$ cat config.mk
export PLATFORM = ihp-sg13g2
export DESIGN_NAME = arb_req_tracker
export DESIGN_NICKNAME = d
export VERILOG_FILES = /design/src/rtl/arb_req_tracker.sv
export SDC_FILE = /design/constraint.sdc
export NUM_CORES = 1
export LEC_CHECK = 0
export BUFFER_PORTS_ARGS = -buffer_cell sg13g2_buf_2
export CORE_MARGIN = 22
export CORE_UTILIZATION = 50
export CTS_CLUSTER_SIZE = 6
export DETAILED_ROUTE_END_ITERATION = 6
export PLACE_DENSITY = 0.7
export SLEW_MARGIN = 20
export SYNTH_ARGS = -nofsm -noshare
export SYNTH_HDL_FRONTEND = slang
export SYNTH_SLANG_ARGS = --single-unit
export TNS_END_PERCENT = 10
$ cat constraint.sdc
create_clock -name clock -period 5.94 [get_ports clock]
set_input_delay 1.188 -clock clock [delete_from_list [all_inputs] [get_ports clock]]
set_output_delay 1.188 -clock clock [all_outputs]
set_load 0.03 [all_outputs]
$ cat src/rtl/arb_req_tracker.sv
// Turns per-client request pulses into level requests held until granted, for rr_arbiter.
// Optional starvation watchdog (wait counters + starve_err) under `ARB_REQ_STARVE_CHK_EN.
module arb_req_tracker #(
    parameter int CLIENTS = 32,
    parameter int CNT_W   = 4,
    parameter int IDX_W   = $clog2(CLIENTS)
`ifdef ARB_REQ_STARVE_CHK_EN
    , parameter int STARVE_LIMIT = 2 * CLIENTS
`endif
) (
    input  logic               clock,
    input  logic               reset,
    input  logic [CLIENTS-1:0] req_pulse,
    input  logic [CLIENTS-1:0] grant,
    output logic [CLIENTS-1:0] request,
    output logic               grant_valid,
    output logic [IDX_W-1:0]   grant_idx,
    output logic               pending_any,
    output logic [CLIENTS-1:0] overflow,
    output logic               spurious_gnt,
    output logic               multi_gnt
`ifdef ARB_REQ_STARVE_CHK_EN
    , output logic             starve_err
`endif
);
    localparam logic [CNT_W-1:0] CNT_MAX = {CNT_W{1'b1}};

    logic [CNT_W-1:0]   cnt     [CLIENTS];
    logic [CNT_W-1:0]   cnt_nxt [CLIENTS];
    logic [CLIENTS-1:0] sat;
    logic [CLIENTS-1:0] inc;
    logic [CLIENTS-1:0] dec;
    logic [CLIENTS-1:0] pulse_drop;
    logic [IDX_W:0]     gnt_pop;
    logic [IDX_W-1:0]   gnt_enc;
    logic               gnt_legal;

    always_comb begin
        for (int i = 0; i < CLIENTS; i++) begin
            request[i] = (cnt[i] != '0);
            sat[i]     = (cnt[i] == CNT_MAX);
        end
    end

    assign pending_any = |request;
    // A grant frees a slot in the same cycle, so a pulse at saturation is kept when paired with a grant.
    assign dec        = grant & request;
    assign inc        = req_pulse & (~sat | dec);
    assign pulse_drop = req_pulse & ~inc;

    always_comb begin
        for (int i = 0; i < CLIENTS; i++) begin
            cnt_nxt[i] = cnt[i];
            case ({inc[i], dec[i]})
                2'b10:   cnt_nxt[i] = cnt[i] + CNT_W'(1);
                2'b01:   cnt_nxt[i] = cnt[i] - CNT_W'(1);
                default: cnt_nxt[i] = cnt[i];
            endcase
        end
    end

    always_comb begin
        gnt_pop = '0;
        gnt_enc = '0;
        for (int i = 0; i < CLIENTS; i++) begin
            gnt_pop = gnt_pop + {{IDX_W{1'b0}}, grant[i]};
            if (grant[i]) gnt_enc = IDX_W'(i);
        end
        gnt_legal = (gnt_pop == (IDX_W+1)'(1)) && (|dec);
    end

    always_ff @(posedge clock or posedge reset) begin
        if (reset) begin
            for (int i = 0; i < CLIENTS; i++) cnt[i] <= '0;
            grant_valid  <= 1'b0;
            grant_idx    <= '0;
            overflow     <= '0;
            spurious_gnt <= 1'b0;
            multi_gnt    <= 1'b0;
        end else begin
            for (int i = 0; i < CLIENTS; i++) cnt[i] <= cnt_nxt[i];
            grant_valid  <= gnt_legal;
            if (gnt_legal) grant_idx <= gnt_enc;
            overflow     <= overflow | pulse_drop;
            spurious_gnt <= spurious_gnt | (|(grant & ~request));
            multi_gnt    <= multi_gnt | (gnt_pop > (IDX_W+1)'(1));
        end
    end

`ifdef ARB_REQ_STARVE_CHK_EN
    localparam int              WAIT_W   = $clog2(STARVE_LIMIT + 1);
    localparam logic [WAIT_W-1:0] WAIT_MAX = WAIT_W'(STARVE_LIMIT);

    logic [WAIT_W-1:0]  wait_cnt [CLIENTS];
    logic [CLIENTS-1:0] at_limit;

    always_comb begin
        for (int i = 0; i < CLIENTS; i++) at_limit[i] = (wait_cnt[i] == WAIT_MAX);
    end

    always_ff @(posedge clock or posedge reset) begin
        if (reset) begin
            for (int i = 0; i < CLIENTS; i++) wait_cnt[i] <= '0;
            starve_err <= 1'b0;
        end else begin
            for (int i = 0; i < CLIENTS; i++) begin
                if (!request[i] || grant[i])
                    wait_cnt[i] <= '0;
                else if (!at_limit[i])
                    wait_cnt[i] <= wait_cnt[i] + WAIT_W'(1);
            end
            starve_err <= starve_err | (|at_limit);
        end
    end
`endif

endmodule

$ cat ihp-sg13g2_excerpts/config.mk
# From ihp-sg13g2/config.mk (excerpt)
# A value set with ?= is a default, which the design's own settings replace.
export DONT_USE_CELLS += \
sg13g2_lgcp_1 \
sg13g2_sighold \
sg13g2_slgcp_1 \
sg13g2_dfrbp_2
export IO_PLACER_V ?= Metal2
export IO_PLACER_H ?= Metal3
export MIN_ROUTING_LAYER    ?= Metal2
export MAX_ROUTING_LAYER    ?= Metal5
$ cat ihp-sg13g2_excerpts/tech.lef
# From ihp-sg13g2/lef/sg13g2_tech.lef (excerpt)
LAYER Metal1
  TYPE ROUTING ;
  DIRECTION HORIZONTAL ;
  PITCH 0.42 ;
  WIDTH 0.16 ;
END Metal1
LAYER Metal2
  TYPE ROUTING ;
  DIRECTION VERTICAL ;
  PITCH 0.48 ;
  WIDTH 0.20 ;
END Metal2
LAYER Metal3
  TYPE ROUTING ;
  DIRECTION HORIZONTAL ;
  PITCH 0.42 ;
  WIDTH 0.20 ;
END Metal3
LAYER Metal4
  TYPE ROUTING ;
  DIRECTION VERTICAL ;
  PITCH 0.48 ;
  WIDTH 0.20 ;
END Metal4
LAYER Metal5
  TYPE ROUTING ;
  DIRECTION HORIZONTAL ;
  PITCH 0.42 ;
  WIDTH 0.20 ;
END Metal5
# From ihp-sg13g2/lef/sg13g2_stdcell.lef (excerpt)
SITE CoreSite
  CLASS CORE ;
  SIZE 0.48 BY 3.78 ;
END CoreSite
$ cat ihp-sg13g2_excerpts/setRC.tcl
# From ihp-sg13g2/setRC.tcl (excerpt)
# kohm/um and pF/um, for estimates until the routed wires are extracted.
set_layer_rc -layer Metal2 -resistance 2.53519E-03 -capacitance 1.69121E-04
set_layer_rc -layer Metal3 -resistance 1.54329E-03 -capacitance 1.82832E-04
set_layer_rc -layer Metal4 -resistance 6.31424E-04 -capacitance 1.66454E-04
set_layer_rc -layer Metal5 -resistance 6.84051E-04 -capacitance 8.57431E-05
set_wire_rc -signal -resistance 2.07259E-03 -capacitance 1.73072E-04
set_wire_rc -clock -resistance 2.48603E-03 -capacitance 1.44812E-04
$ cat ihp-sg13g2_excerpts/cells.lib
/* Excerpt of the cell library that the flow read, with its values unchanged. Cells: for some kinds
   of gate, the type with the most total area after synthesis (run 1). It also covers part of the
   worst setup path after synthesis (run 1). Some of that path's arcs have their delay table, with
   only the index points near the path's slews and loads. Of an arc's conditions, only those that
   set its delay on the path are kept. Other cells, attributes and tables are omitted. */
/* ihp-sg13g2/lib/sg13g2_stdcell_typ_1p20V_25C.lib */
library (sg13g2_stdcell_typ_1p20V_25C) {
  delay_model : table_lookup;
  capacitive_load_unit (1,pf);
  leakage_power_unit : "1pW";
  time_unit : "1ns";
  voltage_unit : "1V";
  nom_temperature : 25;
  nom_voltage : 1.2;
  operating_conditions (sg13g2_stdcell_typ_1p20V_25C) {
    process : 1;
    temperature : 25;
    voltage : 1.2;
  }
  lu_table_template (TIMING_DELAY_7x7ds1) {
    variable_1 : input_net_transition;
    variable_2 : total_output_net_capacitance;
  }
  cell (sg13g2_a21oi_1) {
    area : 9.072;
    cell_leakage_power : 114.477;
    pin (Y) {
      direction : "output";
      function : "!((A1*A2)+B1)";
    }
    pin (A1) {
      direction : "input";
      capacitance : 0.00301392;
    }
    pin (A2) {
      direction : "input";
      capacitance : 0.00304949;
    }
    pin (B1) {
      direction : "input";
      capacitance : 0.00287829;
    }
  }
  cell (sg13g2_buf_1) {
    area : 7.2576;
    cell_leakage_power : 110.317;
    pin (X) {
      direction : "output";
      function : "A";
    }
    pin (A) {
      direction : "input";
      capacitance : 0.00226339;
    }
  }
  cell (sg13g2_buf_4) {
    area : 14.5152;
    pin (X) {
      direction : "output";
      function : "A";
      timing () {
        related_pin : "A";
        timing_sense : positive_unate;
        timing_type : combinational;
        cell_fall (TIMING_DELAY_7x7ds1) {
          index_1 ("0.0186, 0.0966");
          index_2 ("0.001, 0.0936");
          values ( \
            "0.0624446, 0.126646", \
            "0.0998451, 0.165055" \
          );
        }
      }
    }
    pin (A) {
      direction : "input";
      capacitance : 0.00370215;
    }
  }
  cell (sg13g2_dfrbpq_1) {
    area : 48.9888;
    cell_leakage_power : 510.516;
    pin (Q) {
      direction : "output";
      function : "IQ";
    }
    pin (CLK) {
      direction : "input";
      capacitance : 0.00276968;
    }
    pin (D) {
      direction : "input";
      capacitance : 0.00141962;
    }
    pin (RESET_B) {
      direction : "input";
      capacitance : 0.00508666;
    }
    ff (IQ,IQN) {
      clear : "RESET_B'";
      clocked_on : "CLK";
      next_state : "D";
    }
  }
  cell (sg13g2_mux2_1) {
    area : 18.144;
    pin (X) {
      direction : "output";
      function : "(!S*A0)+(S*A1)";
      timing () {
        related_pin : "S";
        timing_sense : negative_unate;
        timing_type : combinational;
        when : "(A0 * !A1)";
        cell_rise (TIMING_DELAY_7x7ds1) {
          index_1 ("0.0186, 0.0966");
          index_2 ("0.001, 0.0234");
          values ( \
            "0.115562, 0.184804", \
            "0.148863, 0.218209" \
          );
        }
      }
    }
    pin (A0) {
      direction : "input";
      capacitance : 0.00278055;
    }
    pin (A1) {
      direction : "input";
      capacitance : 0.00288461;
    }
    pin (S) {
      direction : "input";
      capacitance : 0.00505031;
    }
  }
  cell (sg13g2_nand4_1) {
    area : 10.8864;
    pin (Y) {
      direction : "output";
      function : "!(A*B*C*D)";
      timing () {
        related_pin : "A";
        timing_sense : negative_unate;
        timing_type : combinational;
        cell_fall (TIMING_DELAY_7x7ds1) {
          index_1 ("0.0186, 0.0966, 0.174");
          index_2 ("0.001, 0.0234");
          values ( \
            "0.0571422, 0.23621", \
            "0.0832838, 0.269501", \
            "0.101703, 0.302745" \
          );
        }
      }
    }
    pin (A) {
      direction : "input";
      capacitance : 0.00287103;
    }
    pin (B) {
      direction : "input";
      capacitance : 0.00301034;
    }
    pin (C) {
      direction : "input";
      capacitance : 0.00302907;
    }
    pin (D) {
      direction : "input";
      capacitance : 0.00299934;
    }
  }
  cell (sg13g2_nor4_2) {
    area : 21.7728;
    pin (Y) {
      direction : "output";
      function : "!(A+B+C+D)";
      timing () {
        related_pin : "D";
        timing_sense : negative_unate;
        timing_type : combinational;
        cell_rise (TIMING_DELAY_7x7ds1) {
          index_1 ("0.0186, 0.0966, 0.174");
          index_2 ("0.001, 0.0468, 0.078");
          values ( \
            "0.0622659, 0.339914, 0.524625", \
            "0.0865372, 0.365531, 0.550956", \
            "0.10441, 0.392836, 0.578081" \
          );
        }
      }
    }
    pin (A) {
      direction : "input";
      capacitance : 0.00575888;
    }
    pin (B) {
      direction : "input";
      capacitance : 0.00571716;
    }
    pin (C) {
      direction : "input";
      capacitance : 0.00567206;
    }
    pin (D) {
      direction : "input";
      capacitance : 0.00553397;
    }
  }
  cell (sg13g2_o21ai_1) {
    area : 9.072;
    cell_leakage_power : 126.64;
    pin (Y) {
      direction : "output";
      function : "!((A1+A2)*B1)";
      timing () {
        related_pin : "A1";
        timing_sense : negative_unate;
        timing_type : combinational;
        cell_fall (TIMING_DELAY_7x7ds1) {
          index_1 ("0.0966, 0.174");
          index_2 ("0.001, 0.0234");
          values ( \
            "0.0732122, 0.176555", \
            "0.089886, 0.206298" \
          );
        }
      }
    }
    pin (A1) {
      direction : "input";
      capacitance : 0.00337155;
    }
    pin (A2) {
      direction : "input";
      capacitance : 0.0033406;
    }
    pin (B1) {
      direction : "input";
      capacitance : 0.00320963;
    }
  }
  cell (sg13g2_xnor2_1) {
    area : 14.5152;
    pin (Y) {
      direction : "output";
      function : "!(A^B)";
      timing () {
        related_pin : "A";
        timing_sense : non_unate;
        timing_type : combinational;
        cell_rise (TIMING_DELAY_7x7ds1) {
          index_1 ("0.0186, 0.0966, 0.174");
          index_2 ("0.001, 0.0234");
          values ( \
            "0.0543961, 0.186415", \
            "0.0819378, 0.218583", \
            "0.0990472, 0.246367" \
          );
        }
      }
    }
    pin (A) {
      direction : "input";
      capacitance : 0.00562179;
    }
    pin (B) {
      direction : "input";
      capacitance : 0.00508831;
    }
  }
}
=== Word-level counts from Yosys, hierarchy flattened ===
Cells that the tools add are included.

* Eq/ne operators: 97
* Reductions and logical operators: 68
* Magnitude comparators: 1
* Bitwise gates (word level): 11
* Muxes and demuxes: 63
* $add $sub $neg: 95

{| class="wikitable"
|+ Operator list
! operator !! number
|-
| 4-bit one-hot mux with 2 select lines || 32
|-
| 6-bit by 1-bit adder with 6-bit output || 26
|-
| 5-bit two-way mux || 30
|-
| 4-bit by 1-bit adder with 4-bit output, second input constant || 32
|-
| 32-bit bitwise AND || 4
|-
| 4-bit equality test, second input constant || 32
|-
| 4-bit nonzero test || 32
|-
| 4-bit by 1-bit subtractor with 4-bit output, second input constant || 32
|-
| 32-bit inverter || 3
|-
| 32-bit OR reduction || 3
|-
| 2-bit by 1-bit equality test with 1-bit output, second input constant || 32
|-
| 2-bit equality test, second input constant || 32
|-
| 32-bit bitwise OR || 2
|-
| 2-bit nonzero test || 32
|-
| 5-bit by 1-bit adder with 6-bit output || 1
|-
| 6-bit by 1-bit equality test with 1-bit output, second input constant || 1
|-
| 6-bit by 1-bit > comparator with 1-bit output, second input constant || 1
|-
| 4-bit by 1-bit adder with 5-bit output || 1
|-
| 3-bit by 1-bit adder with 4-bit output || 1
|-
| 2-bit by 1-bit adder with 3-bit output || 1
|-
| 1-bit by 1-bit adder with 2-bit output || 1
|-
| 1-bit bitwise OR || 2
|-
| 1-bit logical AND || 1
|-
| 1-bit two-way mux || 1
|}

* Register bits after elaboration: 168
* Logic and storage cells: 372
* Input port bits: 66
* Output and inout bits: 73

=== Depth between registers and ports, before layout ===
Gate-level depths: netlist (run 1).

* Depth in word-level cells: 33
* Mapped depth: 14
* Mapped depth without buffers: 10

=== Worst setup path before layout (run 1) ===
Ideal clock, no wire load.

* Kind: input to register
* From: input port grant[17]
* To: register grant_idx[0]
* Data required time: 5.821 ns
* Path buffers: 3
* Arrival time: 2.801 ns
* Library setup time: 0.119 ns
* Stages: 13
* Slack: 3.020 ns
* Path through: buf_8 xor2_1 xor2_1 xnor2_1 xnor2_1 xnor2_1 buf_8 xnor2_1 o21ai_1 nor4_2 nand4_1 buf_4 mux2_1

* Cells in the longest elaborated chain, start to end: 17
* Elaborated cells on any way between the ends: 34
* Those cells by class: add/sub (15); eq/ne (1); mux (15); bitwise (1); reduce/logical (2)

{| class="wikitable"
|+ Ends and longest elaborated chain
! what !! line !! RTL
|-
| start: declaration || 14 || <nowiki>input logic [CLIENTS-1:0] grant,</nowiki>
|-
| 6-bit by 1-bit adder with 6-bit output (15 in a row) || 66 || <nowiki>gnt_pop = gnt_pop + {{IDX_W{1'b0}}, grant[i]};</nowiki>
|-
| 6-bit by 1-bit equality test with 1-bit output || 69 || <nowiki>gnt_legal = (gnt_pop == (IDX_W+1)'(1)) && (|dec);</nowiki>
|-
| 1-bit logical AND || 69 ||
|-
| end signal: assignment || 83 || <nowiki>if (gnt_legal) grant_idx <= gnt_enc;</nowiki>
|-
| end: declaration || 17 || <nowiki>output logic [IDX_W-1:0] grant_idx,</nowiki>
|}

Several ways; a longest one is shown, not always the timed one.
A chain may end at the register's enable or synchronous reset.

=== Worst setup path in the final report (run 1) ===
* From: input port grant[21]
* To: register grant_idx[0]

* Cells in the longest elaborated chain, start to end: 13
* Elaborated cells on any way between the ends: 26
* Those cells by class: add/sub (11); eq/ne (1); mux (11); bitwise (1); reduce/logical (2)

{| class="wikitable"
|+ Ends and longest elaborated chain
! what !! line
|-
| 6-bit by 1-bit adder with 6-bit output (11 in a row) || 66
|-
| 6-bit by 1-bit equality test with 1-bit output || 69
|-
| 1-bit logical AND || 69
|}

Several ways; a longest one is shown, not always the timed one.

=== Use of the excerpt's cells after synthesis (run 1) ===
{| class="wikitable"
|+ Instances and area
! cell !! number !! total area (sq um)
|-
| dfrbpq_1 || 168 || 8230.1
|-
| a21oi_1 || 196 || 1778.1
|-
| buf_1 || 236 || 1712.8
|-
| o21ai_1 || 163 || 1478.7
|-
| xnor2_1 || 52 || 754.8
|-
| nand4_1 || 35 || 381.0
|-
| mux2_1 || 9 || 163.3
|-
| buf_4 || 4 || 58.1
|-
| nor4_2 || 1 || 21.8
|-
| other types (21) || 994 || 8937.5
|-
| total || 1858 || 23516.2
|}

=== Cell delays on the worst setup path before layout (run 1) ===
Ideal clock, no wire load.

* Kind: input to register
* Input arrival: 1.1880 ns

{| class="wikitable"
|+ Arc by arc
! cell !! pins !! edge in and out !! slew at the input (ns) !! load capacitance (pF) !! cell delay (ns)
|-
| buf_8 || A to X || rise to rise || 0.0000 || 0.0160 || 0.0527
|-
| xor2_1 || A to X || rise to rise || 0.0207 || 0.0118 || 0.1370
|-
| xor2_1 || A to X || rise to rise || 0.1243 || 0.0206 || 0.2336
|-
| xnor2_1 || B to Y || rise to rise || 0.1991 || 0.0051 || 0.1393
|-
| xnor2_1 || B to Y || rise to rise || 0.1007 || 0.0123 || 0.1477
|-
| xnor2_1 || A to Y || rise to rise || 0.1382 || 0.0087 || 0.1401
|-
| buf_8 || A to X || rise to rise || 0.1109 || 0.0302 || 0.1099
|-
| xnor2_1 || B to Y || rise to rise || 0.0326 || 0.0091 || 0.1009
|-
| o21ai_1 || A1 to Y || rise to fall || 0.1063 || 0.0054 || 0.0957
|-
| nor4_2 || D to Y || fall to rise || 0.0596 || 0.0060 || 0.1053
|-
| nand4_1 || A to Y || rise to fall || 0.1154 || 0.0036 || 0.1093
|-
| buf_4 || A to X || fall to fall || 0.0910 || 0.0278 || 0.1160
|-
| mux2_1 || S to X || fall to rise || 0.0380 || 0.0014 || 0.1251
|}

* Arrival time: 2.8008 ns
* Data required time: 5.8206 ns
* Slack: 3.0198 ns

==> impl_metrics.py, run 1 <==
metrics = {
    "worst_setup_path": {
        "cp_max_fo": 8,
        "arrival_ps": 3630,
        "path_class": "in -> reg",
        "crit_required_ps": 6190,
        "startpoint_type": "input pin",
        "rr_startpoint": "cnt[64]",
        "end_kind": "flop",
        "regToRegSetupSlack_ps": 4000,
        "startpoint": "grant[21]",
    },
    "timing": {
        "rsz0062_at_grt": "no",
        "fin_worst_skew_ps": 13.1,
        "setup_tns_ps": 0,
        "setup_viol": 0,
        "max_freq_mhz": 296,
        "maxSlewHeadroom_pct": 80.2,
        "period_share_pct": 56.9,
        "period_needed_ps": 3380,
        "fin_ws_ps": 2560,
        "hold_violations": 0,
        "drv_fanout": 1,
        "drv_slew": 0,
        "worst_pin_slew_ps": 497,
    },
    "cts": {
        "clk_pin_slew_ps": 30,
        "cts-buffers-inserted": 49,
        "clock_latency_ps": 380,
        "cts_tree": "built",
        "cts_hold_buf": 0,
        "cts_buffer_depth": 3,
        "postCtsSetupRepairBufs": 0,
        "cts_resized": 0,
        "cts_sinks": 168,
        "clockRootBuffer": "buf_8",
        "cts_htree_levels": 5,
    },
    "cells_and_area": {
        "final_cell_mix": "a21oi_1, dfrbpq_1, o21ai_1",
        "nNetsFinal": 1996,
        "area_growth_pct": 7.86,
        "multi_input_area_um2": 12600,
        "final_common_cell": "a21oi_1",
        "layout-drive-gt1-share_pct": 9.76,
        "regArea_um2": 8230,
        "fillerInstances": 2695,
        "diodes": 0,
    },
    "synth": {
        "synth_cell_types": 30,
        "netlist_top_cells_area": "dfrbpq_1, a21oi_1, buf_1",
        "ys_seq_elements": 168,
        "syn_nets": 1924,
        "ys_warn_count": 1,
        "syn-mean-instance-area_um2": 12.7,
        "synthCells": 1858,
        "yosysSeqAreaShare_pct": 35.0,
        "synth_area_um2": 23500,
        "yosysTopAreaCellShare_pct": 35.0,
        "yosysTopAreaCell": "dfrbpq_1",
    },
    "hold_path": {
        "min-delay-path-class": "reg -> reg",
        "worstHoldStart": "overflow[5]",
    },
    "global_routing": {
        "grt_pass1_vias": 12100,
        "antenna_found_initial": 0,
        "grt_max_degree": 17,
        "gr-total-overflow": 0,
        "grt_pass1_wl_mm": 78.9,
        "grtUsageTotal_pct": 9.69,
    },
    "power": {
        "p_switching_uw": 1740,
        "pwr-share-clk_pct": 22.4,
        "power_frac_seq_pct": 44.1,
        "peakVddDrop_mv": 3.51,
        "p_int_uw": 3590,
        "power-per-cell-area_nw_per_um2": 210,
        "p_total_uw": 5340,
        "swShare_pct": 32.7,
        "p_leak_uw": 1.46,
        "comb_power_share_pct": 33.5,
    },
    "floorplanning": {
        "core_um2": 46600,
        "row_count": 57,
        "nWellTaps": 0,
        "die_y_um": 261,
        "io_pins": 139,
        "initial_core_util_pct": 50.4,
        "die_x_um": 261,
        "die_area_um2": 68100,
    },
    "drt": {
        "drtIter0Drc": 906,
        "drc": 0,
        "viasPerCell": 6.72,
        "drtAntennaViolNets": 0,
        "dr.pass1.iters": 5,
        "drt-total-wl_mm": 51.0,
        "vias": 13000,
        "post_drt_wl_per_cell_um": 26.4,
    },
    "status": {
        "violations": "max-fanout violations",
        "status": "finished with violations",
    },
    "place": {
        "pre_cts_ws_ps": 2210,
        "dp.final_hpwl_mm": 40.5,
        "gp_congestion": 0.530,
        "port_buffers": 138,
    },
    "job": {
        "maxCapViolations": 0,
    },
}
-- final timing paths --
check                          endpoint  cells past startpoint
setup / recovery           grant_idx[0]                     11
min in group asynchronous       cnt[83]                      2
hold / removal              overflow[5]                      2
setup reg to reg           grant_idx[0]                      8
max in group asynchronous      cnt[107]                      8
hold reg to reg             overflow[5]                      2
-- power groups by stage --
stage,clock network [uW],logic [uW],registers [uW]
after global placement,0,1720,2350
final,1200,1790,2350
after detailed placement,0,1760,2360
after floorplan,0,1580,2180
after CTS,1210,1770,2350
after global routing,1260,1990,2400
-- final cells by class --
type / instances / area share [%]
multi-input cells: 1304 / 49.8
flip-flops and latches: 168 / 32.4
repair buffers: 270 / 8.72
clock buffers: 49 / 5.93
inverters: 137 / 2.94
clock inverters: 8 / 0.172
-- worst max-delay path: stages --
cell and delay (ps):
buf_2 110, xor2_1 190, xor2_1 290, xnor2_1 160, xnor2_1 180, xnor2_1 360, xnor2_1 220, o21ai_1 120
nor4_2 150, nand4_1 450, mux2_1 220
-- cell families after synthesis --
| kind of cell | synth area share, % |
|---|---|
| simple gates | 27.0 |
| compound gates | 21.8 |
| buf+inv | 11.3 |
| flops | 35.0 |
| xor+xnor | 4.20 |
| mux | 0.694 |
-- cells in the mapped netlist --
cell      count
a21o_1       54
a21oi_1     196
a221oi_1     42
a22oi_1      54
and2_1        9
and3_1       11
and4_1        2
buf_1       236
buf_2         5
buf_4         4
buf_8         4
dfrbpq_1    168
inv_1       137
mux2_1        9
nand2_1     112
nand2b_1     53
nand3_1     100
nand3b_1     19
nand4_1      35
nor2_1      148
nor2b_1      91
nor3_1       58
nor4_1       28
nor4_2        1
o21ai_1     163
or2_1        38
or3_1        10
or4_1         3
xnor2_1      52
xor2_1       16
-- routing by layer --
metal	GRT usage, %	wire (um)	vias up
Metal3	15.0	22200	453
Metal4	0.395	2770	6
Metal1	-	-	6560
Metal5	0	42	-
Metal2	24.5	26100	5987
-- flip-flops by register name, summed over array words and instances, names as in the netlist --
signal,cells
multi_gnt,1
overflow,32
grant_idx,5
spurious_gnt,1
cnt,128
grant_valid,1
-- metrics by stage --
stage	area, um^2	util, %	hold slack [ps]	instances
floorplan	23500	-	349	1858
global placement	23800	51.1	267	1879
detailed placement	23800	51.1	273	1879
CTS	25400	54.4	282	1936
global route	25400	54.4	292	1936
finish	25400	54.4	278	1936
(Power assumes the default switching activity.)
==> inputs of run 2 (changes only) <==
--- a/config.mk
+++ b/config.mk
@@ -10,7 +10,7 @@
 export CORE_UTILIZATION = 50
 export CTS_CLUSTER_SIZE = 6
 export DETAILED_ROUTE_END_ITERATION = 6
-export PLACE_DENSITY = 0.7
+export PLACE_DENSITY = 0.73
 export SLEW_MARGIN = 20
 export SYNTH_ARGS = -nofsm -noshare
 export SYNTH_HDL_FRONTEND = slang
==> constraint.sdc (replaced) <==
create_clock -name clock -period 3 [get_ports clock]
set_input_delay 0.6 -clock clock [delete_from_list [all_inputs] [get_ports clock]]
set_output_delay 0.6 -clock clock [all_outputs]
set_load 0.03 [all_outputs]
==> run 2 against run 1 <==
The run still ends with max-fanout violations unresolved. Non-clock buffer count is 6 higher. Count of clock-buffer cells in the layout is the same. Register-to-register slack worse by 2900 ps. Clock power increased by 98%. Clock skew rose by 12 ps. Combinational power is 98% higher. Largest power group unchanged.
==> impl_metrics.py, run 2 (same netlist as run 1, synthesis figures left out) <==
metrics = {
    "place": {
        "placed_cells": 1885,
        "dpl-instance-area_um2": 23900,
        "dp.final_hpwl_mm": 40.6,
        "port_buffers": 138,
        "gp_congestion": 0.549,
    },
    "global_routing": {
        "grt_max_degree": 17,
        "gr-total-overflow": 0,
        "grt_pass1_vias": 12200,
        "grt_pass1_wl_mm": 79.7,
        "grtUsageTotal_pct": 9.73,
        "antenna_found_initial": 0,
    },
    "floorplanning": {
        "die_x_um": 261,
        "die_y_um": 261,
        "nWellTaps": 0,
        "core_um2": 46600,
        "row_count": 57,
        "initial_core_util_pct": 50.4,
        "io_pins": 139,
        "die_area_um2": 68100,
    },
    "timing": {
        "worst_pin_slew_ps": 413,
        "maxSlewHeadroom_pct": 83.5,
        "fin_worst_skew_ps": 24.9,
        "max_freq_mhz": 393,
        "period_needed_ps": 2540,
        "hold_violations": 0,
        "drv_slew": 0,
        "rsz0062_at_grt": "no",
        "setup_viol": 0,
        "period_share_pct": 84.7,
        "drv_fanout": 1,
        "setup_tns_ps": 0,
    },
    "cts": {
        "clock_latency_ps": 390,
        "cts_tree": "built",
        "cts_resized": 0,
        "cts_htree_levels": 5,
        "cts_buffer_depth": 3,
        "clk_pin_slew_ps": 30,
        "cts-buffers-inserted": 49,
        "clockRootBuffer": "buf_8",
        "cts_hold_buf": 0,
        "cts_sinks": 168,
        "postCtsSetupRepairBufs": 0,
    },
    "drt": {
        "drtAntennaViolNets": 0,
        "viasPerCell": 6.71,
        "drt-total-wl_mm": 51.3,
        "vias": 13000,
        "drtIter0Drc": 822,
        "drc": 0,
        "post_drt_wl_per_cell_um": 26.4,
        "dr.pass1.iters": 7,
    },
    "worst_setup_path": {
        "end_kind": "flop",
        "startpoint_type": "input pin",
        "path_class": "in -> reg",
        "r2r_cells": 9,
        "arrival_ps": 2810,
        "crit_required_ps": 3270,
        "cp_max_fo": 8,
    },
    "cells_and_area": {
        "stdcell_count": 1942,
        "diodes": 0,
        "stdcell_area_um2": 25400,
        "utilization_pct": 54.5,
        "final_common_cell": "a21oi_1",
        "area_growth_pct": 8.06,
        "top_regs": "cnt (128), overflow (32), grant_idx (5)",
        "layout-drive-gt1-share_pct": 9.84,
        "nNetsFinal": 2002,
        "final_cell_mix": "a21oi_1, dfrbpq_1, o21ai_1",
        "fillerInstances": 2673,
        "top_register": "cnt",
        "largest_reg_flops": 128,
    },
    "power": {
        "p_leak_uw": 1.45,
        "p_total_uw": 10600,
        "power-per-cell-area_nw_per_um2": 416,
        "peakVddDrop_mv": 4.99,
    },
    "hold_path": {
        "holdPathStages": 2,
        "min-delay-path-class": "reg -> reg",
    },
    "job": {
        "maxCapViolations": 0,
    },
    "status": {
        "status": "finished with violations",
        "violations": "max-fanout violations",
    },
}
==> run 2: final timing paths <==
path,slack [ps],startpoint,to
max reg2reg,1060,cnt[52],grant_idx[0]
min reg2reg,280,overflow[0],overflow[0]
max in group asynchronous,1670,reset,overflow[0]
max,460,grant[21],grant_idx[0]
min,280,overflow[0],overflow[0]
min in group asynchronous,580,reset,cnt[49]
==> run 2: metrics by stage <==
stage,hold slack (ps),setup WS (ps)
after global placement,270,248
final,276,459
after global routing,288,344
after CTS,281,481
after floorplan,349,668
after detailed placement,273,102
==> run 2: cell type report <==
class	count	area, um^2	area share, %
inverters	137	748	2.94
clock buffers	49	1500	5.92
clock inverters	8	43.5	0.171
multi-input cells	1304	12600	49.7
repair buffers	276	2260	8.88
flip-flops and latches	168	8230	32.4
==> run 2: critical path, stage by stage <==
cell and delay, ps:
buf_2 100, xor2_1 180, xor2_1 290, xnor2_1 160, xnor2_1 180, xnor2_1 350, xnor2_1 220, o21ai_1 120
nor4_2 120, nand4_1 140, buf_1 180, mux2_1 160
==> run 2: metal layers <==
layer	global-route usage, %	up-vias	wire length, um
Metal1	-	6574	-
Metal2	25.1	5988	26400
Metal3	14.5	462	21900
Metal4	0.522	0	3010
Metal5	0	-	0
==> run 2: power breakdown <==
group	switching (uW)	internal, uW	total [uW]
combinational	2100	1440	3540
sequential	585	4090	4680
clock	775	1590	2370
==> inputs of run 3 (changes only) <==
--- a/config.mk
+++ b/config.mk
@@ -5,12 +5,13 @@
 export SDC_FILE = /design/constraint.sdc
 export NUM_CORES = 1
 export LEC_CHECK = 0
+export ABC_AREA = 1
 export BUFFER_PORTS_ARGS = -buffer_cell sg13g2_buf_2
 export CORE_MARGIN = 22
 export CORE_UTILIZATION = 50
 export CTS_CLUSTER_SIZE = 6
 export DETAILED_ROUTE_END_ITERATION = 6
-export PLACE_DENSITY = 0.73
+export PLACE_DENSITY = 0.74
 export SLEW_MARGIN = 20
 export SYNTH_ARGS = -nofsm -noshare
 export SYNTH_HDL_FRONTEND = slang
==> constraint.sdc (replaced) <==
create_clock -name clock -period 2.3 [get_ports clock]
set_input_delay 0.46 -clock clock [delete_from_list [all_inputs] [get_ports clock]]
set_output_delay 0.46 -clock clock [all_outputs]
set_load 0.03 [all_outputs]
==> run 3 against run 2 <==
The flow finishes with violations (max-fanout violations, negative setup slack). Die area is 16% lower. Flip-flop and latch count stayed put. Total power is 31% higher. Global-route usage is 0.12 points lower. Register-to-register slack worse by 760 ps. Clock skew is 4.7 ps lower. First-iteration DRC count is 36% lower. Cell area is 8.7% lower. Worst setup slack worse by 500 ps. Synthesized cell count is 23% lower. Sequential power is 43% higher.
==> impl_metrics.py, run 3 <==
metrics = {
    "status": {
        "status": "finished with violations",
        "violations": "max-fanout violations, negative setup slack",
    },
    "global_routing": {
        "grt_pass1_vias": 10000,
        "grt_pass1_wl_mm": 64.7,
        "grtUsageTotal_pct": 9.61,
        "grt_max_degree": 17,
        "antenna_found_initial": 0,
        "gr-total-overflow": 0,
    },
    "drt": {
        "drc": 0,
        "viasPerCell": 5.90,
        "metal2Wirelength_mm": 22.0,
        "drtIter0Drc": 530,
        "drtAntennaViolNets": 0,
        "dr.pass1.iters": 4,
        "wl_metal4_mm": 2.76,
        "top_layer": "Metal4",
        "post_drt_wl_per_cell_um": 24.2,
        "metal3_length_mm": 17.8,
        "vias": 10400,
        "drt-total-wl_mm": 42.6,
    },
    "timing": {
        "max_freq_mhz": 426,
        "fin_worst_skew_ps": 20.2,
        "period_share_pct": 102,
        "setup_viol": 6,
        "hold_violations": 0,
        "maxSlewHeadroom_pct": 84.4,
        "drv_slew": 0,
        "drv_fanout": 1,
        "worst_pin_slew_ps": 392,
        "rsz0062_at_grt": "yes",
        "period_needed_ps": 2350,
        "fin_ws_ps": -46.1,
    },
    "cells_and_area": {
        "diodes": 0,
        "regArea_um2": 8230,
        "final_common_cell": "inv_1",
        "multi_input_area_um2": 9630,
        "final_cell_mix": "inv_1, nand2_1, dfrbpq_1",
        "utilization_pct": 61.6,
        "area_growth_pct": 21.3,
        "largest_reg_flops": 128,
        "fillerInstances": 1997,
        "layout-drive-gt1-share_pct": 15.1,
        "stdcell_count": 1756,
        "top_register": "cnt",
        "top_regs": "cnt (128), overflow (32), grant_idx (5)",
        "nNetsFinal": 1816,
    },
    "synth": {
        "ys_seq_elements": 168,
        "yosysSeqAreaShare_pct": 43.0,
        "netlist_top_cells_area": "dfrbpq_1, nand2_1, xnor2_1",
        "synth_common_cells": "inv_1, nand2_1, dfrbpq_1",
        "ys_warn_count": 1,
        "syn-mean-instance-area_um2": 13.4,
        "synthCells": 1426,
        "synth_most_common_cell": "inv_1",
        "yosysTopAreaCell": "dfrbpq_1",
        "synth_area_um2": 19100,
        "yosysTopAreaCellShare_pct": 43.0,
        "synth_cell_types": 32,
        "syn_nets": 1492,
        "synth_top_flop_cell": "dfrbpq_1",
    },
    "worst_setup_path": {
        "cp_cell_sequence": "buf_8, nand2_2, nand3_1, nand3_1, nand2_1, nand2_2, nand3_1, nand2_1, nand2_2, nand3_1, nand2_2, nand2_2, nand3_1, nand3_1, nand3_1, a21oi_2, nand2b_2, nand2_2, nor2_2, nand2_2, buf_1, inv_1",
        "arrival_ps": 2600,
        "cpPeakStageDelay_ps": 190,
        "cp.buffers_inverters": 3,
        "path_class": "in -> reg",
        "slowest_stage": "nand3_1",
        "end_kind": "flop",
        "crit_required_ps": 2550,
        "cp_max_fo": 6,
        "startpoint_type": "input pin",
        "crit_family": "simple AND/OR/NAND/NOR gates",
    },
    "power": {
        "p_leak_uw": 1.04,
        "peakVddDrop_mv": 14.1,
        "power-per-cell-area_nw_per_um2": 599,
    },
    "place": {
        "port_buffers": 138,
        "placed_cells": 1688,
        "gp_congestion": 0.518,
        "dp.final_hpwl_mm": 34.4,
    },
    "cts": {
        "clockRootBuffer": "buf_8",
        "cts_tree": "built",
        "cts_htree_levels": 5,
        "cts_sinks": 168,
        "clock_latency_ps": 380,
        "cts_hold_buf": 0,
        "cts_buffer_depth": 3,
        "clk_pin_slew_ps": 30,
        "cts-buffers-inserted": 49,
    },
    "floorplanning": {
        "die_x_um": 240,
        "row_count": 51,
        "die_y_um": 240,
        "io_pins": 139,
        "nWellTaps": 0,
        "initial_core_util_pct": 50.8,
        "core_um2": 37700,
        "die_area_um2": 57400,
    },
    "job": {
        "maxCapViolations": 0,
    },
    "hold_path": {
        "min-delay-path-class": "in -> reg",
    },
}
-- run 3: layout make-up --
class	count	share of cell area [%]
clock inverter	8	0.188
clock buffer	49	6.48
sequential	168	35.5
timing repair buffer	289	10.6
inverter	237	5.80
multi-input combinational	1005	41.5
-- run 3: timing repair --
action	CTS	global route
pin swaps	0	45
setup buffers	0	11
setup endpoints to repair	1	8
hold endpoints to repair	0	0
resized for setup	5	46
-- run 3: power breakdown --
group / internal (uW) / switching, uW / total (uW)
combinational: 1700 / 2460 / 4160
clock: 2070 / 967 / 3040
sequential: 5900 / 801 / 6700
-- run 3: metrics by stage --
| stage | hold slack [ps] | total power [uW] | setup WS, ps | setup TNS (ps) | instance area (um^2) |
|---|---|---|---|---|---|
| 2_1_floorplan | 260 | 9510 | 5.68 | 0 | 19100 |
| 3_3_place_gp | 271 | 10600 | -198 | -1200 | 21200 |
| 3_5_place_dp | 271 | 10700 | -317 | -2020 | 21200 |
| 4_1_cts | 237 | 13800 | 21.9 | 0 | 22800 |
| 5_1_grt | 202 | 14600 | -206 | -1360 | 23200 |
| 6_report | 262 | 13900 | -46.1 | -192 | 23200 |
-- run 3: metal layers --
metal,vias to the layer above,GRT usage (%)
Metal3,304,14.7
Metal5,-,0
Metal2,4637,24.1
Metal1,5413,-
Metal4,0,0.790
-- run 3: worst paths after layout --
path                         startpoint      endpoint  slack (ps)  cells after the start
max                            grant[1]   grant_valid         -50                     22
min                        req_pulse[4]   overflow[4]         260                      3
max reg2reg                     cnt[65]  grant_idx[3]         300                     13
min reg2reg                 overflow[7]   overflow[7]         270                      2
max in group asynchronous         reset   overflow[8]        1310                      5
min in group asynchronous         reset       cnt[30]         300                      2
-- run 3: worst reg2reg max path, delay by kind of cell, from the launching register on --
kind / cells / stage delay, ps
flops: 1 / 210
buf+inv: 1 / 140
simple gates: 12 / 1500
-- run 3: cells by family (layout without fill, tap and decap cells) --
kind of cell | Yosys count | count (layout) | synth area share, %
flops | 168 | 168 | 43.0
xor+xnor | 120 | 120 | 9.11
simple gates | 673 | 673 | 29.3
compound gates | 212 | 212 | 10.9
buf+inv | 253 | 583 | 7.69
